==> src/rtl/gate_exerciser.sv <==
// Exhaustive 2-input AND tester: walks vectors 00,01,10,11, settles, samples f, tallies mismatches.
// Optional GATE_EXERCISER_LOOP_EN: rerun automatically one cycle after each completed run.
module gate_exerciser #(
  parameter int SETTLE = 3
) (
  input  logic       clk,
  input  logic       rst,
  input  logic       start,
  output logic       x,
  output logic       y,
  input  logic       f,
  output logic       busy,
  output logic       done,
  output logic       pass,
  output logic [2:0] err_count,
  output logic [3:0] fail_vec
);

  // state  | meaning
  // IDLE   | waiting for start, operands parked at 0
  // DRIVE  | current vector applied, settle counter running
  // SAMPLE | vector settled, f compared on the exit edge
  // DONE   | results valid and held
  typedef enum logic [1:0] {IDLE, DRIVE, SAMPLE, DONE} state_t;

  localparam logic [3:0] CNT_LOAD = 4'(SETTLE - 1);

  state_t     state;
  logic [1:0] v;
  logic [1:0] v_next;
  logic [3:0] cnt;
  logic       mismatch;
  logic [2:0] err_next;
  logic       launch;

  assign v_next   = v + 2'd1;
  assign mismatch = f != (x & y);
  assign err_next = err_count + {2'b00, mismatch};

`ifdef GATE_EXERCISER_LOOP_EN
  assign launch = ((state == IDLE) && start) || (state == DONE);
`else
  assign launch = ((state == IDLE) || (state == DONE)) && start;
`endif

  always_ff @(posedge clk or posedge rst) begin
    if (rst) begin
      state     <= IDLE;
      v         <= 2'd0;
      cnt       <= 4'd0;
      x         <= 1'b0;
      y         <= 1'b0;
      busy      <= 1'b0;
      done      <= 1'b0;
      pass      <= 1'b0;
      err_count <= 3'd0;
      fail_vec  <= 4'd0;
    end else if (launch) begin
      state     <= DRIVE;
      v         <= 2'd0;
      cnt       <= CNT_LOAD;
      x         <= 1'b0;
      y         <= 1'b0;
      busy      <= 1'b1;
      done      <= 1'b0;
      pass      <= 1'b0;
      err_count <= 3'd0;
      fail_vec  <= 4'd0;
    end else begin
      case (state)
        DRIVE: begin
          if (cnt == 4'd0) state <= SAMPLE;
          else             cnt   <= cnt - 4'd1;
        end
        SAMPLE: begin
          if (mismatch) begin
            fail_vec[v] <= 1'b1;
            err_count   <= err_next;
          end
          if (v == 2'd3) begin
            state <= DONE;
            v     <= 2'd0;
            x     <= 1'b0;
            y     <= 1'b0;
            busy  <= 1'b0;
            done  <= 1'b1;
            pass  <= (err_next == 3'd0);
          end else begin
            state <= DRIVE;
            v     <= v_next;
            cnt   <= CNT_LOAD;
            x     <= v_next[1];
            y     <= v_next[0];
          end
        end
        default: ;  // IDLE and DONE hold until launch
      endcase
    end
  end

endmodule

==> config.mk <==
export PLATFORM = ihp-sg13g2
export DESIGN_NAME = gate_exerciser
export DESIGN_NICKNAME = d
export VERILOG_FILES = /design/src/rtl/gate_exerciser.sv
export SDC_FILE = /design/constraint.sdc
export NUM_CORES = 1
export LEC_CHECK = 0
export BUFFER_PORTS_ARGS = -buffer_cell sg13g2_buf_2
export CORE_AREA = 35 35 98 101
export CTS_CLUSTER_DIAMETER = 50
export DETAILED_ROUTE_END_ITERATION = 16
export DIE_AREA = 0 0 133 136
export HOLD_SLACK_MARGIN = 0.05
export PLACE_DENSITY = 0.67
export SYNTH_ARGS = -nofsm -noshare
export SYNTH_HDL_FRONTEND = slang
export SYNTH_SLANG_ARGS = --single-unit
==> constraint.sdc <==
create_clock -name clk -period 1.9 [get_ports clk]
set_input_delay 0.475 -clock clk [delete_from_list [all_inputs] [get_ports clk]]
set_output_delay 0.475 -clock clk [all_outputs]
set_load 0.02 [all_outputs]
-- Word-level counts from Yosys, hierarchy flattened
Cells that the tools add are included.
- register bits after elaboration: 20
- input port bits: 4
- output and inout bits: 12
- logic and storage cells: 73
- add/subtract/negate cells: 3
- $lt $le $gt $ge: 2
- eq/ne operators: 8
- mux-type cells: 34
- bitwise operators: 2
- reductions and logical operators: 14
- operator list (cell ; number):
    $mux 4 ; 6
    $mux 1 ; 16
    $mux 2 ; 6
    $mux 3 ; 3
    $ne 3x3->1 const B ; 3
    $pmux 4 s2 ; 1
    $eq 2x2->1 const B ; 3
    $reduce_and 2->1 ; 3
    $reduce_bool 2->1 ; 3
    $logic_not 4->1 ; 1
    $or 4x4->4 ; 1
    $pmux 2 s2 ; 1
    $sub 4x1->4 const B ; 1
    $add 3x1->3 ; 1
    $logic_not 3->1 ; 1
    $lt 2x3->1 const B ; 1
    $reduce_and 3->1 ; 1
    $reduce_bool 3->1 ; 1
    $add 2x1->2 const B ; 1
    $demux 1 s2 ; 1
    $eq 2x1->1 const B ; 1
    $ge 2x1->1 const B ; 1
    $logic_and 1x1->1 ; 2
    $logic_not 2->1 ; 1
    other kinds (3) ; 3

-- Logic depth before layout (Yosys ltp)
Gate-level depths: netlist of the first run.
- word-level depth: 8
- mapped depth: 6
- mapped depth without buffers: 4

-- Least setup slack after synthesis of the first run
Ideal clock, no wire load.
- kind: input to register
- start point: input port f
- end point: register err_count[2]
- library setup time: 0.116 ns
- data arrival time: 0.950 ns
- data required time: 1.784 ns
- setup slack: 0.834 ns
- cell stages on the path: 4
- path through: buf_4 -> xnor2_1 -> and4_1 -> or3_1
- longest elaborated chain between the ends: 5
- elaborated cells on any way between the ends: 7
- those cells by class: add/sub: 1; eq/ne: 1; mux: 3; reduce/logical: 2
- RTL lines (element ; RTL line ; source):
    start: declaration ; 11 ; input logic f,
    $ne 1x1->1 (*) ; 37 ; assign mismatch = f != (x & y);
    $add 3x1->3 ; 38 ; assign err_next = err_count + {2'b00, mismatch};
    $mux 3 ; 76 ; if (mismatch) begin
    $mux 3 ; 70 ; case (state)
    $mux 3 ; 58 ; end else if (launch) begin
    end signal: assignment ; 78 ; err_count <= err_next;
    end: declaration ; 15 ; output logic [2:0] err_count,
Mark *: on every way between the ends. The rest lies on a longest branch, timed or not. The select of a mux whose other input is x is not followed.
A chain may end at the register's enable or synchronous reset.

==> results.sh, run 1 <==
export IMPL_final_antenna_net_count=0
export IMPL_portBuffers=15
export IMPL_dp_hpwl_um=2476
export IMPL_total_power_uw=1151
export IMPL_holdCritPathClass="flop to flop"
export IMPL_slowest_stage="dfrbpq_1"
export IMPL_clk_pin_slew_ps=50
export IMPL_cpLargestDelayFamily="flip-flops"
export IMPL_worst_path_max_fanout=8
export IMPL_die_x_um=133
export IMPL_cts_setup_buffers=0
export IMPL_finalSetupTns_ps=0
export IMPL_drt_total_wl_um=3155
export IMPL_worstPathArrival_ps=630
export IMPL_drv_cap=0
export IMPL_power_density_nw_per_um2=596.2
export IMPL_syn_to_final_growth_pct=9.578
export IMPL_relSlewSlack=0.9002
export IMPL_critPathLaunchType="flop"
export IMPL_cts_hold_fix_buffers=0
export IMPL_insertion_delay_ps=190
export IMPL_synth_area_um2=1762
export IMPL_first_global_vias=783
export IMPL_htreeDepth=2
export IMPL_grt_setup_unrepaired="no"
export IMPL_post_cts_resized=0
export IMPL_drv_fanout=0
export IMPL_ys_seq_area_frac=0.5005
export IMPL_final_setup_viol_count=0
export IMPL_rows=16
export IMPL_drt_iter0_drc=81
export IMPL_final_min_clock_period_ps=1100
export IMPL_clock_sinks=18
export IMPL_grt_max_degree=9
export IMPL_drv_slew=0
export IMPL_ir_drop_v=0.002409
export IMPL_status="finished clean"
export IMPL_cts_buffer_depth=2
export IMPL_cts_tree="done"
export IMPL_fmax_mhz=908.8
export IMPL_drtPass1Iterations=4
export IMPL_worstMarginPinSlew_ps=250.2
export IMPL_fin_skew_ps=6.477
export IMPL_synthCells=105
export IMPL_synthesis_area_per_instance_um2=16.78
export IMPL_vias=775
export IMPL_grt_pass1_wl_um=4845
export IMPL_synth_top_flop_cell="dfrbpq_1"
export IMPL_ys_types=28
export IMPL_crit_required_ps=1420
export IMPL_num_io_pins=16
export IMPL_die_area_um2=18090
export IMPL_drive_gt1_frac=0.1860
export IMPL_crit_chain="buf_2"
export IMPL_yosysWarningCount=1
export IMPL_cp_num_buf_inv=1
export IMPL_crit_type="flop to output pin"
export IMPL_synth_nets=109
export IMPL_numCtsBuffers=5
export IMPL_die_h_um=136
export IMPL_wl_per_cell_um=24.46
export IMPL_period_share=0.5791
export IMPL_grt_use_total=0.02474
export IMPL_slowest_delay_ps=280
export IMPL_num_antenna_cells=0
export IMPL_reg2reg_slack_ps=850
export IMPL_core_area_um2=3803
export IMPL_initial_utilization=0.4633
export IMPL_place_congestion=0.4844
export IMPL_synth_seq_cells=18
export IMPL_drc=0
export IMPL_cp_end_kind="output pin"
export IMPL_nets=133
export IMPL_taps=0
export IMPL_vias_per_cell=6.008
export IMPL_grt_ovfl_total=0
export IMPL_antenna_found_initial=0
export IMPL_leakage_uw=0.1267
export IMPL_cts_root_buf="buf_2"
export IMPL_hold_viol_final=0
==> cell usage in the layout, fill, tap and decap left out, types with 4 or more instances in the layout <==
cell | synthesis | final
buf_2 | 0 | 20
inv_1 | 10 | 12
a21o_1 | 8 | 8
nor3_1 | 7 | 7
o21ai_1 | 6 | 6
nor2b_1 | 4 | 4
buf_1 | 0 | 6
nor2_1 | 6 | 6
a21oi_1 | 4 | 4
nand2b_1 | 7 | 7
dfrbpq_1 | 18 | 18
a221oi_1 | 4 | 4
==> logic make-up (layout without fill, tap and decap cells) <==
group           Yosys count  after routing  share of synthesized area
compound gates           23             23                     0.1504
xor+xnor                  4              4                    0.03296
simple gates             46             46                     0.2472
flops                    18             18                     0.5005
buf+inv                  14             38                    0.06900
==> path summary, 6_finish.rpt <==
kind                            startpoint           end  depth (start not counted)
worst min register to register        done          done                          2
worst min-delay path                  done          done                          2
max in group asynchronous              rst      state[1]                          3
worst max-delay path                  v[1]             x                          1
worst max register to register        v[1]  err_count[2]                          4
min in group asynchronous              rst  err_count[2]                          2
==> state kept, by name, summed over array words and instances (netlist names) <==
name / count
cnt: 4
busy: 1
fail_vec: 4
pass: 1
err_count: 3
done: 1
v: 2
state: 2
==> layer usage <==
layer,track usage,wire length (µm)
Metal2,0.06009,1688
Metal3,0.04104,1405
Metal4,0,61
Metal5,0,0
==> power breakdown <==
group / total (µW) / switching (µW) / internal, µW
clock: 138 / 82.7 / 55.4
combinational: 312 / 172 / 139
sequential: 701 / 71.6 / 629
total: 1150 / 327 / 824
==> metrics by stage <==
step                hold WS [ps]  std cells  utilization  instance area (µm²)  setup WS (ps)
finish                     292.5        129       0.5076                 1931          799.7
global route               308.3        129       0.5076                 1931          738.5
CTS                        298.8        129       0.5076                 1931          779.1
detailed placement         282.2        122       0.4928                 1874          626.5
global placement           278.5        122       0.4928                 1874          634.7
floorplan                  264.0        105            -                 1762          834.3
==> synthesized netlist by cell type, types with 2 or more instances <==
master    instances  area, µm²
nor2b_1           4      36.29
xnor2_1           3      43.55
nor3_1            7      63.50
o21ai_1           6      54.43
and2_1            3      27.22
nand3_1           3      27.22
buf_4             3      43.55
or2_1             2      18.14
nand2b_1          7      63.50
dfrbpq_1         18      881.8
a21o_1            8      101.6
a21oi_1           4      36.29
nor4_1            3      32.66
nand2_1           3      21.77
nor2_1            6      43.55
inv_1            10      54.43
a221oi_1          4      58.06
==> layout make-up <==
| class | instances | area (µm²) |
|---|---|---|
| Inverter | 10 | 54.43 |
| Clock buffer | 5 | 45.36 |
| Multi-Input combinational cell | 73 | 758.4 |
| Timing Repair Buffer | 21 | 179.6 |
| Clock inverter | 2 | 10.89 |
| Fill cell | 214 | 1872 |
| Sequential cell | 18 | 881.8 |
No activity file was read; power rests on OpenSTA's default activity.
==> run 2, diff against run 1 <==
--- a/config.mk
+++ b/config.mk
@@ -5,6 +5,7 @@
 export SDC_FILE = /design/constraint.sdc
 export NUM_CORES = 1
 export LEC_CHECK = 0
+export ABC_AREA = 1
 export BUFFER_PORTS_ARGS = -buffer_cell sg13g2_buf_2
 export CORE_AREA = 35 35 98 101
 export CTS_CLUSTER_DIAMETER = 50
==> constraint.sdc (replaced) <==
create_clock -name clk -period 0.9 [get_ports clk]
set_input_delay 0.225 -clock clk [delete_from_list [all_inputs] [get_ports clk]]
set_output_delay 0.225 -clock clk [all_outputs]
set_load 0.02 [all_outputs]
==> run 2 against run 1 <==
Compared with the run above: the flow now finishes with violations (setup timing); core utilization rose by 4.3 points; clock power rose by 120%; final cell count rose by 19%; first-iteration DRC count fell by 69%; combinational power rose to 3.2 times the previous value; clock-buffer cell count did not move; global-route usage rose by 0.077 points; via count rose by 9.2%; largest power group unchanged; synthesized area fell by 4.5%; sequential power rose by 110%; highest routed layer unchanged.
==> results.sh, run 2 <==
export IMPL_insertion_delay_ps=190
export IMPL_largestRegisters="cnt: 4 flops, fail_vec: 4 flops, err_count: 3 flops"
export IMPL_status="finished, violations left"
export IMPL_leakage_uw=0.1157
export IMPL_relSlewSlack=0.9330
export IMPL_ys_seq_area_frac=0.5243
export IMPL_multi_input_area_um2=716.7
export IMPL_fmax_mhz=1098
export IMPL_core_area_um2=3803
export IMPL_drv_slew=0
export IMPL_yosysTopAreaCell="dfrbpq_1"
export IMPL_synth_area_um2=1682
export IMPL_clock_sinks=18
export IMPL_vias_per_cell=5.494
export IMPL_power_internal_uw=1912
export IMPL_pwr_share_comb=0.353
export IMPL_num_io_pins=16
export IMPL_synth_top_flop_cell="dfrbpq_1"
export IMPL_fill_cells=229
export IMPL_syn_to_final_growth_pct=24.60
export IMPL_holdWs_ps=269.9
export IMPL_first_global_vias=837
export IMPL_final_antenna_net_count=0
export IMPL_netlist_top_cells_area="dfrbpq_1, nand2_1, nand3_1"
export IMPL_yosysWarningCount=1
export IMPL_wl_per_cell_um=21.59
export IMPL_grt_setup_unrepaired="yes"
export IMPL_drv_fanout=0
export IMPL_cts_tree="done"
export IMPL_netlist_area_leader_share=0.5243
export IMPL_power_density_nw_per_um2=1332
export IMPL_drv_cap=0
export IMPL_numCtsBuffers=5
export IMPL_nets=158
export IMPL_num_antenna_cells=0
export IMPL_grt_ovfl_total=0
export IMPL_rows=16
export IMPL_cts_buffer_depth=2
export IMPL_crit_type="flop to flop"
export IMPL_worstMarginPinSlew_ps=168.1
export IMPL_swShare=0.3149
export IMPL_crit_chain="nand2_2, nand2_2, nand2_2, nor2_2, nand3_1, a21oi_1"
export IMPL_initial_utilization=0.4423
export IMPL_drive_gt1_frac=0.3831
export IMPL_taps=0
export IMPL_ys_types=21
export IMPL_final_setup_viol_count=2
export IMPL_min_delay_start="start"
export IMPL_p_seq_frac=0.538
export IMPL_period_share=1.012
export IMPL_synth_most_common_cell="dfrbpq_1"
export IMPL_synth_nets=113
export IMPL_place_congestion=0.4804
export IMPL_cp_end_kind="flop"
export IMPL_htreeDepth=2
export IMPL_drc=0
export IMPL_slowest_stage="dfrbpq_2"
export IMPL_crit_top_cell="nand2_2"
export IMPL_switching_power_uw=878.6
export IMPL_finalSetupTns_ps=-19.22
export IMPL_slowest_delay_ps=230
export IMPL_die_x_um=133
export IMPL_synth_seq_cells=18
export IMPL_final_min_clock_period_ps=910.7
export IMPL_grt_max_degree=9
export IMPL_antenna_found_initial=0
export IMPL_wl_metal2_um=1821
export IMPL_synthCells=109
export IMPL_synthesis_area_per_instance_um2=15.43
export IMPL_clk_pin_slew_ps=60
export IMPL_violations="setup timing"
export IMPL_final_cell_mix="buf_2, buf_1, inv_1"
export IMPL_ff_latch_area_um2=889.1
export IMPL_rr_startpoint="v[0]"
export IMPL_portBuffers=15
export IMPL_die_h_um=136
export IMPL_drtPass1Iterations=4
export IMPL_worstPathArrival_ps=970
export IMPL_grt_use_total=0.02551
export IMPL_hold_viol_final=0
export IMPL_layout_commonest_cell="buf_2"
export IMPL_synthTopCellsByCount="dfrbpq_1, nand2_1, inv_1, nand3_1"
export IMPL_dp_hpwl_um=2571
export IMPL_wl_metal3_um=1432
export IMPL_drt_iter0_drc=25
export IMPL_finalWorstSetupSlack_ps=-10.72
export IMPL_holdCritPathClass="primary input to flop"
export IMPL_cts_root_buf="buf_2"
export IMPL_p_clk_frac=0.110
export IMPL_grt_pass1_wl_um=4975
export IMPL_startpoint="v[0]"
export IMPL_metal4_length_um=71
export IMPL_vias=846
export IMPL_critPathLaunchType="flop"
export IMPL_crit_required_ps=960
export IMPL_total_power_uw=2790
export IMPL_ir_drop_v=0.008023
export IMPL_fin_skew_ps=5.962
export IMPL_drt_total_wl_um=3325
export IMPL_die_area_um2=18090
export IMPL_worst_path_max_fanout=7
export IMPL_final_core_utilization=0.5511
run 2: cell count changes after synthesis, sizes merged, moves of 4 or more:
cell and delta:
a21o -5, a221oi -4, buf -4, inv +9, nand2 +19, nand2b -7, nand3 +8, nor2 +6
nor3 -4
run 2: power groups by stage:
stage | combinational (µW) | sequential (µW) | clock (µW)
4_1_cts | 903 | 1490 | 314
5_1_grt | 1100 | 1510 | 346
6_report | 984 | 1500 | 306
3_5_place_dp | 886 | 1490 | 0
2_1_floorplan | 517 | 1560 | 0
3_3_place_gp | 852 | 1490 | 0
run 2: through the flow:
| stage | instance area [µm²] | std cells | setup WS [ps] |
|---|---|---|---|
| 2_1_floorplan | 1682 | 109 | 9.677 |
| 3_3_place_gp | 1909 | 136 | 12.48 |
| 3_5_place_dp | 1909 | 136 | -28.33 |
| 4_1_cts | 1987 | 144 | -3.908 |
| 5_1_grt | 2096 | 154 | -78.66 |
| 6_report | 2096 | 154 | -10.72 |
run 2: what timing repair did:
action / in CTS / in global routing
hold buffers: 0 / 0
setup endpoints to repair: 10 / 13
endpoints found under the hold margin: 0 / 0
gates resized for setup: 4 / 13
pin swaps: 2 / 17
setup buffers: 1 / 10
run 2: kinds of logic (layout without fill, tap and decap cells):
logic type,after synthesis,count (layout),synth area share
compound gates,16,16,0.09277
xor+xnor,2,2,0.01726
buf+inv,19,64,0.07120
flops,18,18,0.5243
mux,1,1,0.01079
simple gates,53,53,0.2837
run 2: final timing paths:
check	endpoint	slack (ps)	cells past startpoint
max in group asynchronous	v[1]	410	3
setup / recovery	fail_vec[0]	-10	6
min in group asynchronous	state[0]	280	2
hold / removal	state[1]	270	4
setup reg to reg	fail_vec[0]	-10	6
hold reg to reg	cnt[3]	290	2
run 2: critical path, delay by kind of cell (launching register included):
kind / cells / cell delay [ps]
simple gates: 5 / 470
flops: 1 / 230
compound gates: 1 / 90
run 2: metal layers:
metal   global-route usage  up-vias  part of all wire
Metal5                   0        -                 0
Metal4                   0        0             0.021
Metal3             0.04241       14              0.43
Metal2             0.06187      382              0.55
Metal1                   -      450                 -
run 2: cell type report:
class / count / share of cell area
Timing Repair Buffer: 38 / 0.1489
Sequential cell: 18 / 0.4242
Clock buffer: 5 / 0.02165
Multi-Input combinational cell: 72 / 0.3420
Inverter: 19 / 0.05801
Clock inverter: 2 / 0.005195
==> run 3, diff against run 2 <==
--- a/config.mk
+++ b/config.mk
@@ -7,12 +7,14 @@
 export LEC_CHECK = 0
 export ABC_AREA = 1
 export BUFFER_PORTS_ARGS = -buffer_cell sg13g2_buf_2
-export CORE_AREA = 35 35 98 101
+export CELL_PAD_IN_SITES_DETAIL_PLACEMENT = 0
+export CELL_PAD_IN_SITES_GLOBAL_PLACEMENT = 1
+export CORE_MARGIN = 35
+export CORE_UTILIZATION = 39
 export CTS_CLUSTER_DIAMETER = 50
 export DETAILED_ROUTE_END_ITERATION = 16
-export DIE_AREA = 0 0 133 136
 export HOLD_SLACK_MARGIN = 0.05
-export PLACE_DENSITY = 0.67
+export PLACE_DENSITY_LB_ADDON = 0.1
 export SYNTH_ARGS = -nofsm -noshare
 export SYNTH_HDL_FRONTEND = slang
 export SYNTH_SLANG_ARGS = --single-unit
==> run 3 against run 2 <==
Compared with the run above: the run now ends clean; clock-buffer cell count stayed put; hold slack improved by 4.3 ps; non-clock buffer count rose by 1; core utilization is 0.60 points lower; first-iteration DRC count is 56% higher; clock power decreased by 1%.
==> results.sh, run 3 (synthesis results as in run 2) <==
export IMPL_num_io_pins=16
export IMPL_crit_required_ps=980
export IMPL_final_min_clock_period_ps=889.7
export IMPL_ff_latch_area_um2=887.2
export IMPL_drtPass1Iterations=4
export IMPL_drc=0
export IMPL_drv_fanout=0
export IMPL_cts_buffer_depth=2
export IMPL_crit_chain="inv_4, nor2_2, inv_4, nor2_2, nand3_1, nor2_1, nand2_1, nand2_1"
export IMPL_fill_cells=243
export IMPL_cts_tree="done"
export IMPL_drt_total_wl_um=3306
export IMPL_final_setup_viol_count=0
export IMPL_power_internal_uw=1977
export IMPL_fin_skew_ps=9.073
export IMPL_critPathLaunchType="flop"
export IMPL_holdCritPathClass="primary input to flop"
export IMPL_rows=16
export IMPL_cts_root_buf="buf_2"
export IMPL_ir_drop_v=0.008146
export IMPL_crit_type="flop to flop"
export IMPL_drt_iter0_drc=39
export IMPL_first_global_vias=825
export IMPL_grt_pass1_wl_um=4910
export IMPL_drv_slew=0
export IMPL_finalSetupTns_ps=0
export IMPL_holdWs_ps=274.3
export IMPL_portBuffers=15
export IMPL_leakage_uw=0.1206
export IMPL_die_h_um=135.7
export IMPL_fmax_mhz=1124
export IMPL_place_congestion=0.4882
export IMPL_initial_utilization=0.4260
export IMPL_period_share=0.9885
export IMPL_taps=0
export IMPL_clock_sinks=18
export IMPL_die_x_um=135.7
export IMPL_grt_setup_unrepaired="yes"
export IMPL_switching_power_uw=882.9
export IMPL_insertion_delay_ps=200
export IMPL_vias=825
export IMPL_slowest_stage="dfrbpq_2"
export IMPL_vias_per_cell=5.323
export IMPL_p_seq_frac=0.519
export IMPL_multi_input_area_um2=705.8
export IMPL_swShare=0.3087
export IMPL_slowest_delay_ps=210
export IMPL_cp_num_buf_inv=2
export IMPL_wl_per_cell_um=21.33
export IMPL_power_density_nw_per_um2=1329
export IMPL_final_antenna_net_count=0
export IMPL_nets=159
export IMPL_cpLargestDelayFamily="simple AND/OR/NAND/NOR gates"
export IMPL_syn_to_final_growth_pct=27.94
export IMPL_die_area_um2=18410
export IMPL_clk_pin_slew_ps=50
export IMPL_relSlewSlack=0.9242
export IMPL_worstMarginPinSlew_ps=190.0
export IMPL_grt_use_total=0.02527
export IMPL_cp_end_kind="flop"
export IMPL_drv_cap=0
export IMPL_hold_viol_final=0
export IMPL_antenna_found_initial=0
export IMPL_final_cell_mix="buf_2, buf_1, dfrbpq_1"
export IMPL_p_clk_frac=0.106
export IMPL_worst_path_max_fanout=4
export IMPL_worstPathArrival_ps=970
export IMPL_layout_commonest_cell="buf_2"
export IMPL_status="finished clean"
export IMPL_htreeDepth=2
export IMPL_num_antenna_cells=0
export IMPL_drive_gt1_frac=0.3677
export IMPL_largestRegisters="cnt: 4 flops, fail_vec: 4 flops, err_count: 3 flops"
export IMPL_dp_hpwl_um=2484
export IMPL_numCtsBuffers=5
export IMPL_pwr_share_comb=0.376
export IMPL_grt_max_degree=9
export IMPL_grt_ovfl_total=0
export IMPL_core_area_um2=3948
==> run 3: cell count changes in the layout (fill, tap and decap cells not counted) <==
cell	delta
nor2_1	-1
dfrbpq_1	+1
inv_2	+1
nand2_2	-4
nor2_2	+1
buf_2	-3
inv_1	-1
dfrbpq_2	-1
nand2_1	+4
buf_8	+4
==> run 3: cell type report <==
type                    instances  share of cell area
flip-flops and latches         18              0.4123
multi-input cells              72              0.3280
repair buffers                 39              0.1762
inverters                      19             0.05734
clock buffers                   5             0.02108
clock inverters                 2            0.005059
==> run 3: worst paths after layout <==
path | start | to | slack (ps) | cells past startpoint
max reg2reg | state[1] | pass | 10 | 8
min in group asynchronous | rst | v[0] | 380 | 2
max | state[1] | pass | 10 | 8
min reg2reg | cnt[3] | cnt[3] | 280 | 2
max in group asynchronous | rst | state[0] | 390 | 3
min | start | state[0] | 270 | 3
==> run 3: tightest hold or removal path: cells and delay by family <==
family	cells	cell delay, ps
buf+inv	1	80
simple gates	2	100
==> run 3: timing repair <==
action                     CTS  global route
pin swaps                    1            11
setup endpoints to repair    3            15
setup buffers                1            10
hold buffers                 0             0
resized for setup            2            14
==> run 3: power groups by stage <==
stage | clock, µW | combinational (µW) | sequential [µW]
after floorplan | 0 | 517 | 1560
final | 302 | 1070 | 1480
after global routing | 355 | 1190 | 1490
after global placement | 0 | 896 | 1480
after detailed placement | 0 | 898 | 1480
after CTS | 313 | 907 | 1470
==> run 3: metal layers <==
| metal | routed length, µm | part of all wire | track usage |
|---|---|---|---|
| Metal5 | 0 | 0 | 0 |
| Metal4 | 57 | 0.017 | 0 |
| Metal3 | 1531 | 0.46 | 0.04353 |
| Metal2 | 1717 | 0.52 | 0.05907 |
==> run 3: per-stage QoR <==
stage | std cells | total power, µW | area [µm²] | worst slack (ps) | utilization
after floorplan | 109 | 2074 | 1682 | 9.677 | -
after global placement | 138 | 2380 | 1954 | -5.506 | 0.4949
after detailed placement | 138 | 2380 | 1954 | -40.73 | 0.4949
after CTS | 146 | 2689 | 2021 | 2.095 | 0.5119
after global routing | 155 | 3037 | 2152 | -62.98 | 0.5450
final | 155 | 2860 | 2152 | 10.33 | 0.5450
